<file path="config.mk">
export PLATFORM = asap7
export DESIGN_NAME = muldiv_unit
export DESIGN_NICKNAME = d
export VERILOG_FILES = /design/src/rtl/muldiv_pkg.sv /design/src/rtl/muldiv_step.sv /design/src/rtl/muldiv_unit.sv
export SDC_FILE = /design/constraint.sdc
export NUM_CORES = 1
export LEC_CHECK = 0
export ABC_AREA = 1
export ABC_CLOCK_PERIOD_IN_PS = 410
export BUFFER_PORTS_ARGS = -buffer_cell BUFx2_ASAP7_75t_R
export CORE_MARGIN = 2.5
export CORE_UTILIZATION = 55
export CORNER = TC
export CTS_CLUSTER_SIZE = 40
export DETAILED_ROUTE_END_ITERATION = 8
export PLACE_DENSITY = 0.8
export SLEW_MARGIN = 15
export SYNTH_ARGS = -nofsm -noshare
export SYNTH_HDL_FRONTEND = slang
export SYNTH_SLANG_ARGS = --single-unit
export TNS_END_PERCENT = 30
</file>
<file path="constraint.sdc">
# times in ps, capacitances in fF
create_clock -name clk -period 410 [get_ports clk]
set_clock_uncertainty 10 [all_clocks]
set_input_delay 41 -clock clk [delete_from_list [all_inputs] [get_ports clk]]
set_output_delay 41 -clock clk [all_outputs]
set_load 2 [all_outputs]
</file>
<file path="src/rtl/muldiv_pkg.sv">
// Shared definitions for the HI/LO multiply/divide unit: op codes, FSM states,
// and the sign helpers used to build magnitudes and fix up signed results.
package muldiv_pkg;

  localparam int DEFAULT_WIDTH = 32;
  // Helpers work on a wide word; callers size-cast in and out, so WIDTH may go up to 64.
  localparam int MAX_W = 128;

  localparam logic [1:0] OP_MULTU = 2'b00;
  localparam logic [1:0] OP_MULT  = 2'b01;
  localparam logic [1:0] OP_DIVU  = 2'b10;
  localparam logic [1:0] OP_DIV   = 2'b11;

  typedef enum logic [1:0] {
    IDLE = 2'd0,
    RUN  = 2'd1,
    FIX  = 2'd2
  } state_t;

  function automatic logic [MAX_W-1:0] cond_neg(input logic [MAX_W-1:0] v, input logic neg);
    return neg ? (~v + MAX_W'(1)) : v;
  endfunction

  function automatic logic [MAX_W-1:0] abs_val(input logic [MAX_W-1:0] v, input logic is_neg);
    return cond_neg(v, is_neg);
  endfunction

endpackage

</file>
<file path="src/rtl/muldiv_step.sv">
// One iteration of the HI/LO datapath: shift-add multiply step, or (with
// MULDIV_DIV_EN defined) a restoring-divide step selected by i_div.
module muldiv_step
  import muldiv_pkg::*;
#(
  parameter int WIDTH = DEFAULT_WIDTH
) (
`ifdef MULDIV_DIV_EN
  input  logic               i_div,
`endif
  input  logic [2*WIDTH-1:0] i_acc,
  input  logic [WIDTH-1:0]   i_operand,
  output logic [2*WIDTH-1:0] o_acc
);

  logic [WIDTH:0]       w_sum;
  logic [2*WIDTH-1:0]   w_mul_acc;

  // Multiply: accumulator is {partial product, remaining multiplier bits}.
  assign w_sum     = {1'b0, i_acc[2*WIDTH-1:WIDTH]} + (i_acc[0] ? {1'b0, i_operand} : '0);
  assign w_mul_acc = {w_sum, i_acc[WIDTH-1:1]};

`ifdef MULDIV_DIV_EN
  logic [WIDTH:0]       w_shift;
  logic [WIDTH-1:0]     w_diff;
  logic                 w_ge;
  logic [2*WIDTH-1:0]   w_div_acc;

  // Divide: accumulator is {partial remainder, dividend bits shifting into quotient}.
  // When the subtract succeeds the true difference is below the divisor, so WIDTH bits hold it.
  assign w_shift   = {i_acc[2*WIDTH-1:WIDTH], i_acc[WIDTH-1]};
  assign w_ge      = (w_shift >= {1'b0, i_operand});
  assign w_diff    = w_shift[WIDTH-1:0] - i_operand;
  assign w_div_acc = w_ge ? {w_diff, i_acc[WIDTH-2:0], 1'b1}
                          : {w_shift[WIDTH-1:0], i_acc[WIDTH-2:0], 1'b0};

  assign o_acc = i_div ? w_div_acc : w_mul_acc;
`else
  assign o_acc = w_mul_acc;
`endif

endmodule

</file>
<file path="src/rtl/muldiv_unit.sv">
// Iterative HI/LO multiply/divide unit with MTHI/MTLO path and start/busy/done
// handshake. Divide support is compiled in only when MULDIV_DIV_EN is defined.
module muldiv_unit
  import muldiv_pkg::*;
#(
  parameter int WIDTH = DEFAULT_WIDTH
) (
  input  logic             clk,
  input  logic             rst,
  input  logic             start,
  input  logic [1:0]       op,
  input  logic [WIDTH-1:0] A_data,
  input  logic [WIDTH-1:0] B_data,
  input  logic             mt_en,
  input  logic             mt_sel,
  output logic             busy,
  output logic             done,
  output logic [WIDTH-1:0] hi,
  output logic [WIDTH-1:0] lo,
  output logic [1:0]       o_dbg_state
);

  localparam int PW = 2 * WIDTH;
  localparam int CW = (WIDTH > 1) ? $clog2(WIDTH) : 1;

  // Handshake: start is accepted only in IDLE; busy is high from the accept edge
  // until the FIX edge; done pulses for the single cycle after HI/LO are written.
  state_t           r_state;
  state_t           w_next;
  logic [CW-1:0]    r_cnt;
  logic [PW-1:0]    r_acc;
  logic [WIDTH-1:0] r_operand;
  logic             r_sign_a;
  logic             r_sign_b;
  logic [WIDTH-1:0] r_hi;
  logic [WIDTH-1:0] r_lo;
  logic             r_done;

  logic             w_start_ok;
  logic             w_last;
  logic             w_sign_a;
  logic             w_sign_b;
  logic [WIDTH-1:0] w_abs_a;
  logic [WIDTH-1:0] w_abs_b;
  logic [PW-1:0]    w_step_acc;
  logic [PW-1:0]    w_prod;
  logic [WIDTH-1:0] w_fix_hi;
  logic [WIDTH-1:0] w_fix_lo;

`ifdef MULDIV_DIV_EN
  logic             r_div;
  logic             r_div0;
  assign w_start_ok = start && (r_state == IDLE);
`else
  assign w_start_ok = start && (r_state == IDLE) && !op[1];
`endif

  assign w_last   = (r_cnt == CW'(WIDTH - 1));
  assign w_sign_a = op[0] & A_data[WIDTH-1];
  assign w_sign_b = op[0] & B_data[WIDTH-1];
  assign w_abs_a  = WIDTH'(abs_val(MAX_W'(A_data), w_sign_a));
  assign w_abs_b  = WIDTH'(abs_val(MAX_W'(B_data), w_sign_b));

  always_ff @(posedge clk or negedge rst) begin
    if (!rst) r_state <= IDLE;
    else      r_state <= w_next;
  end

  always_comb begin
    w_next = r_state;
    case (r_state)
      IDLE:    if (w_start_ok) w_next = RUN;
      RUN:     if (w_last) w_next = FIX;
      FIX:     w_next = IDLE;
      default: w_next = IDLE;
    endcase
  end

  always_comb begin
    busy        = (r_state != IDLE);
    o_dbg_state = r_state;
  end

  always_ff @(posedge clk or negedge rst) begin
    if (!rst)                 r_cnt <= '0;
    else if (r_state == RUN)  r_cnt <= w_last ? '0 : r_cnt + CW'(1);
    else                      r_cnt <= '0;
  end

  // Multiply iterates over |B| adding |A|; divide iterates over |A| against |B|.
  always_ff @(posedge clk or negedge rst) begin
    if (!rst) begin
      r_acc     <= '0;
      r_operand <= '0;
      r_sign_a  <= 1'b0;
      r_sign_b  <= 1'b0;
`ifdef MULDIV_DIV_EN
      r_div     <= 1'b0;
      r_div0    <= 1'b0;
`endif
    end else if (w_start_ok) begin
      r_sign_a <= w_sign_a;
      r_sign_b <= w_sign_b;
`ifdef MULDIV_DIV_EN
      r_div     <= op[1];
      r_div0    <= op[1] && (B_data == '0);
      r_acc     <= op[1] ? {{WIDTH{1'b0}}, w_abs_a} : {{WIDTH{1'b0}}, w_abs_b};
      r_operand <= op[1] ? w_abs_b : w_abs_a;
`else
      r_acc     <= {{WIDTH{1'b0}}, w_abs_b};
      r_operand <= w_abs_a;
`endif
    end else if (r_state == RUN) begin
      r_acc <= w_step_acc;
    end
  end

  muldiv_step #(.WIDTH(WIDTH)) u_step (
`ifdef MULDIV_DIV_EN
    .i_div     (r_div),
`endif
    .i_acc     (r_acc),
    .i_operand (r_operand),
    .o_acc     (w_step_acc)
  );

  assign w_prod = PW'(cond_neg(MAX_W'(r_acc), r_sign_a ^ r_sign_b));

  // Divide by zero leaves |A| as the remainder, so HI recovers A_data via the sign fix-up.
  always_comb begin
    w_fix_hi = w_prod[PW-1:WIDTH];
    w_fix_lo = w_prod[WIDTH-1:0];
`ifdef MULDIV_DIV_EN
    if (r_div) begin
      w_fix_hi = WIDTH'(cond_neg(MAX_W'(r_acc[PW-1:WIDTH]), r_sign_a));
      w_fix_lo = r_div0 ? '1 : WIDTH'(cond_neg(MAX_W'(r_acc[WIDTH-1:0]), r_sign_a ^ r_sign_b));
    end
`endif
  end

  always_ff @(posedge clk or negedge rst) begin
    if (!rst) begin
      r_hi   <= '0;
      r_lo   <= '0;
      r_done <= 1'b0;
    end else begin
      r_done <= 1'b0;
      if (r_state == FIX) begin
        r_hi   <= w_fix_hi;
        r_lo   <= w_fix_lo;
        r_done <= 1'b1;
      end else if ((r_state == IDLE) && mt_en && !w_start_ok) begin
        if (mt_sel) r_hi <= A_data;
        else        r_lo <= A_data;
      end
    end
  end

  assign hi   = r_hi;
  assign lo   = r_lo;
  assign done = r_done;

endmodule

</file>
==> results.tsv, run 1 <==
metric	value	unit
finalWeightedCongestion	0.639	
finalHoldViolCount	0	
drc	0	
crit_required	465	ps
reg2reg_from	r_acc[0]	
path_cells	BUFx6f > BUFx3 > NOR2x1 > NAND2x2 > INVx1 > NOR2x1 > NAND2x1 > NOR2x1 > NAND2x2 > NAND2x2 > NAND2x1 > NAND2x1 > AND2x2 > OAI22x1	
dp.final_hpwl	5170	um
synthFlopType	DFFASRHQNx1	
syn_area_per_cell	0.122	um^2
worst-r2r-setup-slack	17	ps
cts_setup_buffers	0	
synth_cell_types	36	
rsz0062_at_grt	no	
cts_root_buf	BUFx4	
cts_tree	done	
peakVddDrop	5.84	mV
grt_pass1_wl	9480	um
max_freq	2550	MHz
slew_headroom	37.5	%
powerDensity	15000	nW/um^2
clk_pin_slew	18	ps
synth_seq_area_share	27.9	%
setup_viol	0	
grt_max_degree	75	
area_delta_synth_final	14.7	%
die_y	25.5	um
slowest_delay	65	ps
period_share	95.8	%
synth-seq-cells	170	
synth_async_sr_flop_share	100	%
final_area	265	um^2
r2r_end	r_acc[47]	
die_w	25.5	um
power.total	0.00398	W
grt_pass1_vias	16700	
synth_area	231	um^2
fin_ws	17.1	ps
crit_buf_inv	3	
slowest_stage	DFFASRHQNx1	
coreArea	413	um^2
crit_family	simple AND/OR/NAND/NOR gates	
tightest_slew	200	ps
hp-class	in2reg	
maxCapViolations	0	
nNetsFinal	2370	
cp-start-kind	flop	
placedInstanceArea	252	um^2
wl_per_cell	2.59	um
syn_inst	1891	
cts_num_sinks	170	
hold_start	B_data[26]	
period_needed	393	ps
grt_overflow_total	0	
p_leak	184	nW
drtIter0Drc	410	
ios	139	
numCtsBuffers	17	
clockBufferDepth	2	
status	finished, final reports clean	
dieArea	649	um^2
diodes	0	
fillCellCount	2101	
min_to	r_acc[26]	
r2r_cells	14	
port_buffers	138	
first_pass_iters	4	
final-max-slew-violation-count	0	
vias	18900	
multi_input_area	148	um^2
detail-route-antenna-nets	0	
initial_core_util	55.8	%
htreeDepth	4	
rows	75	
regArea	64.4	um^2
setup_tns	0	ps
final_layout_size_suffix_gt1_share	27.3	%
end_kind	flop	
critPathKind	reg2reg	
wl	6390	um
min_delay_path_depth	5	
grt_usage	11.6	%
critPathMaxFanout	9	
arrival	447	ps
viasPerCell	7.66	
clock_latency	91	ps
yosys_warnings	1	
pre_cts_slack	23.3	ps
flip-flops by register name, indices dropped and copies added (netlist names):
| register | cells |
|---|---|
| r_acc | 64 |
| r_cnt | 5 |
| done | 1 |
| r_sign_b | 1 |
| lo | 32 |
| hi | 32 |
| r_operand | 32 |
| o_dbg_state | 2 |
| r_sign_a | 1 |
power by group:
| part | internal (W) | total [W] | switching [W] |
|---|---|---|---|
| registers | 0.000753 | 0.000993 | 0.000240 |
| clock network | 0.000200 | 0.000416 | 0.000216 |
| logic | 0.00108 | 0.00257 | 0.00149 |
cells by family (layout without fill, tap and decap cells):
kind of cell,count (synthesis),count (layout),share of synthesized area [%]
AO/OA/AOI/OAI,545,545,26.4
XOR/XNOR,117,117,8.13
adder cells (fa/ha/maj),1,1,0.0885
buffers and inverters,343,594,7.72
flip-flops,170,170,27.9
other,1,170,0.0190
AND/OR/NAND/NOR,714,714,29.7
timing repair:
item                      CTS  global route
gates resized for setup     0             0
hold buffers               89             2
hold endpoints to repair  114             2
how the worst max path moves through the flow:
stage | from | endpoint | slack, ps | cells past startpoint
after floorplan | r_acc[0] | r_acc[47] | 32 | 13
after global placement | r_acc[0] | r_acc[59] | 25 | 14
after detailed placement | r_acc[0] | r_acc[52] | 23 | 13
after CTS | r_acc[0] | r_acc[47] | 18 | 14
after global routing | r_acc[0] | r_acc[47] | 3 | 14
final | r_acc[0] | r_acc[47] | 17 | 14
tightest hold or removal path, cell delays in order:
cell and delay (ps):
BUFx2 15, BUFx2 22, AO21x1 21, AOI21x1 12, OAI21x1 9
placed cells by master, fill, tap and decap left out, types with 19 or more instances in the layout:
master / synthesis / routed
NOR2x2: 19 / 19
NOR2x1: 203 / 203
INVx1: 266 / 264
OR3x1: 39 / 39
OA22x2: 21 / 21
NAND3x1: 33 / 33
TIEHIx1: 1 / 170
NAND2x1: 210 / 210
AND3x1: 58 / 58
XOR2x2: 108 / 108
BUFx3: 4 / 55
AND2x2: 86 / 86
AO21x1: 143 / 143
OAI21x1: 162 / 162
OA21x2: 37 / 37
DFFASRHQNx1: 170 / 170
OAI22x1: 38 / 38
AOI21x1: 110 / 110
BUFx2: 61 / 229
Yosys cell counts (3+ instances only):
| cell type | instances | area share, % |
|---|---|---|
| INVx2 | 7 | 0.18 |
| AOI21x1 | 110 | 5.6 |
| BUFx6f | 3 | 0.19 |
| INVx1 | 266 | 5.0 |
| OAI21x1 | 162 | 8.2 |
| OR4x1 | 8 | 0.35 |
| AO221x1 | 10 | 0.63 |
| AND3x1 | 58 | 2.2 |
| AO32x1 | 18 | 0.91 |
| NOR2x2 | 19 | 1.2 |
| NAND2x2 | 14 | 0.88 |
| AOI22x1 | 3 | 0.19 |
| NOR2x1 | 203 | 7.7 |
| XOR2x2 | 108 | 7.5 |
| OR3x1 | 39 | 1.5 |
| OA21x2 | 37 | 1.6 |
| OR2x2 | 7 | 0.27 |
| NAND2x1 | 210 | 8.0 |
| AND2x2 | 86 | 3.3 |
| AO21x1 | 143 | 5.4 |
| BUFx2 | 61 | 1.9 |
| XNOR2x2 | 9 | 0.63 |
| NOR3x1 | 15 | 1.0 |
| AND4x1 | 18 | 0.80 |
| OAI22x1 | 38 | 2.4 |
| AO22x1 | 3 | 0.17 |
| NAND3x1 | 33 | 2.3 |
| DFFASRHQNx1 | 170 | 28 |
| OA22x2 | 21 | 1.3 |
| BUFx3 | 4 | 0.15 |
cell type report:
class | instances | area share [%]
clock buffer | 19 | 1.37
clock inverter | 13 | 0.738
inverter | 273 | 4.56
multi-input combinational | 1377 | 56.1
sequential | 170 | 24.4
tap | 150 | 1.65
tie | 170 | 2.81
timing repair buffer | 289 | 8.44
metrics by stage:
step                hold WS, ps  util [%]  cells
floorplan                  9.84         -   2060
global placement           46.9      61.1   2338
detailed placement         47.3      61.1   2338
CTS                       0.507      64.0   2459
global route              0.671      64.0   2461
finish                     4.61      64.0   2461
metal layers:
layer	up-vias	wire, um	part of all wire [%]	global-route usage, %
M1	6854	-	-	-
M2	10300	2070	32	26.6
M3	1617	3180	50	24.2
M4	97	1010	16	3.31
M5	4	129	2.0	2.12
M6	0	4	0.063	0.0841
M7	-	0	0	0
No activity file was read; power rests on OpenSTA's default activity.
==> inputs of run 2 (changes only) <==
--- a/config.mk
+++ b/config.mk
@@ -8,12 +8,14 @@
 export ABC_AREA = 1
 export ABC_CLOCK_PERIOD_IN_PS = 410
 export BUFFER_PORTS_ARGS = -buffer_cell BUFx2_ASAP7_75t_R
+export CELL_PAD_IN_SITES_DETAIL_PLACEMENT = 0
+export CELL_PAD_IN_SITES_GLOBAL_PLACEMENT = 1
 export CORE_MARGIN = 2.5
-export CORE_UTILIZATION = 55
+export CORE_UTILIZATION = 49
 export CORNER = TC
 export CTS_CLUSTER_SIZE = 40
 export DETAILED_ROUTE_END_ITERATION = 8
-export PLACE_DENSITY = 0.8
+export PLACE_DENSITY = 0.88
 export SLEW_MARGIN = 15
 export SYNTH_ARGS = -nofsm -noshare
 export SYNTH_HDL_FRONTEND = slang
==> results.tsv, run 2 (synthesis gave the netlist of run 1 again) <==
metric	value	unit	change
status	finished, final reports clean		
max_flop_register	r_acc		
min_delay_path_depth	3		-2
cts_root_buf	BUFx8		
seqPwrFrac	23.8	%	-1.1 points
cp.depth	13		-1
cts_num_sinks	170		unchanged
final_area	266	um^2	+0.57%
grt_max_degree	54		-28%
final_layout_size_suffix_gt1_share	26.4	%	-0.92 points
pwr-share-comb	62.5	%	-2.1 points
period_needed	399	ps	+6.42 ps
r2r_cells	13		-1
tightest_slew	263	ps	+63.4 ps
critPathMaxFanout	18		+9
fillCellCount	2480		+18%
die_y	26.7	um	+4.8%
cts_setup_buffers	0		unchanged
initial_core_util	49.9	%	-5.9 points
area_delta_synth_final	15.4	%	
power.total	0.00415	W	+4.3%
critPathKind	reg2reg		
cts_tree	done		
final_common_cell	INVx1		
wl_per_cell	2.68	um	+3.2%
finalHoldViolCount	0		unchanged
final-max-slew-violation-count	0		unchanged
p_clk_share	13.7	%	+3.3 points
stdcell_count	2440		-0.85%
setup_tns	0	ps	unchanged
end_kind	flop		
drtIter0Drc	413		+0.73%
rsz0062_at_grt	no		
powerDensity	15600	nW/um^2	+3.7%
die_w	26.7	um	+4.8%
rows	79		+5.3%
whs	3.96	ps	-0.650 ps
numCtsBuffers	17		unchanged
placed_cells	2348		+0.43%
drc	0		unchanged
coreArea	462	um^2	+12%
detail-route-antenna-nets	0		unchanged
grt_usage	10.8	%	-0.76 points
diodes	0		unchanged
switchingPower	0.00200	W	+2.8%
crit_family	simple AND/OR/NAND/NOR gates		
arrival	448	ps	about the same
wl	6530	um	+2.3%
grt_pass1_vias	16300		-1.9%
crit_required	458	ps	-6 ps
vias	18500		-1.8%
finalWeightedCongestion	0.640		+0.11%
ios	139		unchanged
port_buffers	138		unchanged
clockBufferDepth	2		unchanged
placedInstanceArea	253	um^2	+0.25%
cp-start-kind	flop		
switching_share	48.1	%	-0.70 points
first_pass_iters	4		unchanged
htreeDepth	4		unchanged
final_cell_mix	INVx1 (264), NAND2x1 (210), NOR2x1 (203), BUFx2 (197)		
clock_latency	85	ps	-6 ps
p_leak	187	nW	+1.5%
grt_pass1_wl	9630	um	+1.5%
path_cells	BUFx10 > BUFx6f > NOR2x2 > XOR2x2 > INVx1 > NAND2x1 > NOR2x1 > NAND2x1 > INVx1 > AOI21x1 > OAI21x1 > AND2x2 > OAI21x1		
largest_reg_flops	64		unchanged
setup_viol	0		unchanged
slew_headroom	17.7	%	-20 points
dp.final_hpwl	5370	um	+3.9%
crit_buf_inv	4		+1
dieArea	713	um^2	+9.8%
peakVddDrop	7.26	mV	+24%
clk_pin_slew	18	ps	about the same
viasPerCell	7.59		-0.91%
max_freq	2500	MHz	-1.6%
nNetsFinal	2341		-1.2%
maxCapViolations	0		unchanged
p_int	0.00215	W	+5.8%
grt_overflow_total	0		unchanged
period_share	97.4	%	+1.6 points
slowest_delay	63	ps	-2 ps
slowest_stage	DFFASRHQNx1		
hp-class	in2reg		
run 2: cell types whose count changed in the layout (fill, tap and decap cells not counted):
cell          change
CKINVDCx8         +1
BUFx6f            +4
BUFx4             -1
CKINVDCx6p67      -1
INVx5             +2
CKINVDCx5p33      +2
BUFx3             -3
INVx3             -4
BUFx16f          +16
INVx6             -1
BUFx2            -32
CKINVDCx10        +2
BUFx10           -14
run 2: path summary, 6_finish.rpt:
check | start | end | slack (ps)
max | r_acc[0] | r_acc[62] | 11
min | A_data[12] | r_operand[12] | 4
max reg2reg | r_acc[0] | r_acc[62] | 11
min reg2reg | lo[8] | lo[8] | 47
max in group asynchronous | rst | r_acc[43] | 260
min in group asynchronous | rst | done | 12
run 2: final cells by class:
| class | count | area (um^2) | share of cell area, % |
|---|---|---|---|
| multi-input cells | 1377 | 148 | 55.8 |
| repair buffers | 260 | 20.6 | 7.74 |
| flip-flops and latches | 170 | 64.4 | 24.2 |
| clock inverters | 14 | 3.06 | 1.15 |
| tie cells | 170 | 7.44 | 2.79 |
| clock buffers | 18 | 5.51 | 2.07 |
| well taps | 158 | 4.61 | 1.73 |
| inverters | 273 | 12.1 | 4.54 |
run 2: worst register-to-register path, stage by stage, from the launching register on:
cell,delay [ps]
DFFASRHQNx1,63
BUFx10,34
BUFx6f,34
NOR2x2,15
XOR2x2,46
INVx1,13
NAND2x1,24
NOR2x1,23
NAND2x1,22
INVx1,13
AOI21x1,24
OAI21x1,18
AND2x2,24
OAI21x1,12
run 2: timing repair:
action	CTS	global route
hold endpoints to repair	91	7
resized for setup	0	3
hold buffers	57	3
endpoints found under the setup margin	0	3
run 2: through the flow:
step                      setup WS [ps]  utilization (%)
final                              10.7             57.6
after global placement             15.1             54.8
after global routing              0.325             57.6
after detailed placement           13.7             54.8
after CTS                         0.937             57.5
after floorplan                    31.8                -
run 2: power groups by stage:
stage / combinational [W] / clock (W) / sequential (W)
3_5_place_dp: 0.00256 / 0 / 0.000995
4_1_cts: 0.00257 / 0.000570 / 0.000986
2_1_floorplan: 0.00212 / 0 / 0.000942
5_1_grt: 0.00269 / 0.000586 / 0.00100
3_3_place_gp: 0.00254 / 0 / 0.000994
6_report: 0.00259 / 0.000569 / 0.000989
run 2: layer usage:
| layer | GRT usage (%) | vias up | wire [um] |
|---|---|---|---|
| M3 | 22.2 | 1318 | 3220 |
| M5 | 2.20 | 2 | 146 |
| M2 | 24.9 | 10300 | 2290 |
| M1 | - | 6796 | - |
| M6 | 0 | 0 | 3 |
| M4 | 3.41 | 117 | 876 |
| M7 | 0 | - | 0 |
==> inputs of run 3 (changes only) <==
--- a/config.mk
+++ b/config.mk
@@ -13,6 +13,7 @@
 export CORE_MARGIN = 2.5
 export CORE_UTILIZATION = 49
 export CORNER = TC
+export CTS_BUF_LIST = BUFx4_ASAP7_75t_R BUFx8_ASAP7_75t_R
 export CTS_CLUSTER_SIZE = 40
 export DETAILED_ROUTE_END_ITERATION = 8
 export PLACE_DENSITY = 0.88
==> results.tsv, run 3 (synthesis gave the netlist of run 1 again) <==
metric	value	unit	change
wl	6490	um	-0.69%
rsz0062_at_grt	no		
grt_usage	10.7	%	-0.11 points
grt_overflow_total	0		unchanged
largest_reg_flops	64		unchanged
vias	18400		-0.65%
tightest_slew	196	ps	-67.4 ps
arrival	437	ps	-10 ps
finalWeightedCongestion	0.640		unchanged
critPathMaxFanout	18		unchanged
htreeDepth	4		unchanged
pwr-share-comb	65.1	%	+2.6 points
viasPerCell	7.66		+0.88%
crit_required	448	ps	-10 ps
max_freq	2510	MHz	about the same
port_buffers	138		unchanged
period_share	97.3	%	about the same
hp-class	in2reg		
clockBufferDepth	2		unchanged
die_y	26.7	um	unchanged
switchingPower	0.00196	W	-1.7%
wl_per_cell	2.70	um	+0.84%
cts_num_sinks	170		unchanged
peakVddDrop	6.38	mV	-12%
powerDensity	15200	nW/um^2	-2.6%
dieArea	713	um^2	unchanged
detail-route-antenna-nets	0		unchanged
ios	139		unchanged
whs	4.58	ps	+0.618 ps
first_pass_iters	4		unchanged
critPathKind	reg2reg		
setup_viol	0		unchanged
clk_pin_slew	23	ps	+5 ps
final-max-slew-violation-count	0		unchanged
final_common_cell	INVx1		
max_flop_register	r_acc		
drc	0		unchanged
setup_tns	0	ps	unchanged
clock_latency	70	ps	-15 ps
final_cell_mix	INVx1 (264), NAND2x1 (210), NOR2x1 (203), DFFASRHQNx1 (170), TIEHIx1 (170)		
die_w	26.7	um	unchanged
final_layout_size_suffix_gt1_share	25.2	%	-1.2 points
status	finished, final reports clean		
grt_pass1_wl	9520	um	-1.1%
period_needed	399	ps	-0.189 ps
cts_root_buf	BUFx8		
grt_pass1_vias	16100		-1.5%
p_int	0.00200	W	-7.1%
cp-start-kind	flop		
drtIter0Drc	402		-2.7%
dp.final_hpwl	5370	um	unchanged
p_clk_share	10.0	%	-3.7 points
slew_headroom	38.8	%	+21 points
nNetsFinal	2304		-1.6%
maxCapViolations	0		unchanged
end_kind	flop		
finalHoldViolCount	0		unchanged
cts_setup_buffers	0		unchanged
cts_tree	done		
grt_max_degree	54		unchanged
coreArea	462	um^2	unchanged
p_leak	179	nW	-3.9%
switching_share	49.5	%	+1.4 points
seqPwrFrac	24.9	%	+1.1 points
rows	79		unchanged
diodes	0		unchanged
area_delta_synth_final	13.1	%	
numCtsBuffers	17		unchanged
initial_core_util	49.9	%	unchanged
-- run 3: changes by cell type in the layout (fill, tap and decap cells not counted) --
cell and delta:
BUFx10 -1, BUFx16f -16, BUFx2 -37, BUFx4f +1
BUFx6f -1, BUFx8 +16, INVx2 +1
-- run 3: cell type report --
| cell class | count | area, um^2 |
|---|---|---|
| tap | 158 | 4.61 |
| inverter | 273 | 12.1 |
| timing repair buffer | 223 | 17.9 |
| tie | 170 | 7.44 |
| sequential | 170 | 64.4 |
| clock buffer | 17 | 2.97 |
| fill | 2512 | 201 |
| multi-input combinational | 1377 | 148 |
| clock inverter | 15 | 3.12 |
-- run 3: final timing paths --
path | startpoint | end | slack [ps] | cells past startpoint
min | mt_sel | hi[3] | 5 | 3
min reg2reg | lo[8] | lo[8] | 47 | 1
min in group asynchronous | rst | r_operand[25] | 8 | 3
max in group asynchronous | rst | r_operand[0] | 292 | 4
max reg2reg | r_acc[0] | r_acc[60] | 11 | 12
max | r_acc[0] | r_acc[60] | 11 | 12
-- run 3: power groups by stage --
stage	clock network, W	logic, W	registers, W
after detailed placement	0	0.00256	0.000995
final	0.000396	0.00258	0.000986
after floorplan	0	0.00212	0.000942
after CTS	0.000395	0.00257	0.000982
after global placement	0	0.00254	0.000994
after global routing	0.000410	0.00268	0.000998
-- run 3: metal layers --
layer / wire length [um] / vias up / global-route usage, %
M1: - / 6722 / -
M7: 0 / - / 0
M5: 157 / 0 / 2.27
M6: 0 / 0 / 0
M4: 853 / 109 / 3.39
M3: 3180 / 1296 / 21.9
M2: 2300 / 10300 / 24.6
-- run 3: per-stage QoR --
stage                     area, um^2  power [W]  cells  utilization [%]  setup WS [ps]
after global placement           253    0.00353   2348             54.8           15.1
after floorplan                  238    0.00306   2060                -           31.8
final                            261    0.00397   2403             56.5           10.9
after CTS                        261    0.00395   2403             56.5           4.74
after detailed placement         253    0.00355   2348             54.8           13.7
after global routing             261    0.00409   2403             56.5          0.842
-- run 3: critical path, stage by stage, from the launching register on --
cell	delay, ps
DFFASRHQNx1	67
BUFx10	36
BUFx6f	33
NOR2x1	23
XOR2x2	41
AND2x2	31
NAND2x1	17
NOR2x1	21
NAND2x1	20
AOI21x1	19
OAI21x1	18
NAND2x1	12
OAI21x1	16
-- run 3: repair_timing --
item,CTS,global route
endpoints found under the setup margin,0,1
resized for setup,0,2
hold buffers,23,0
endpoints found under the hold margin,67,0
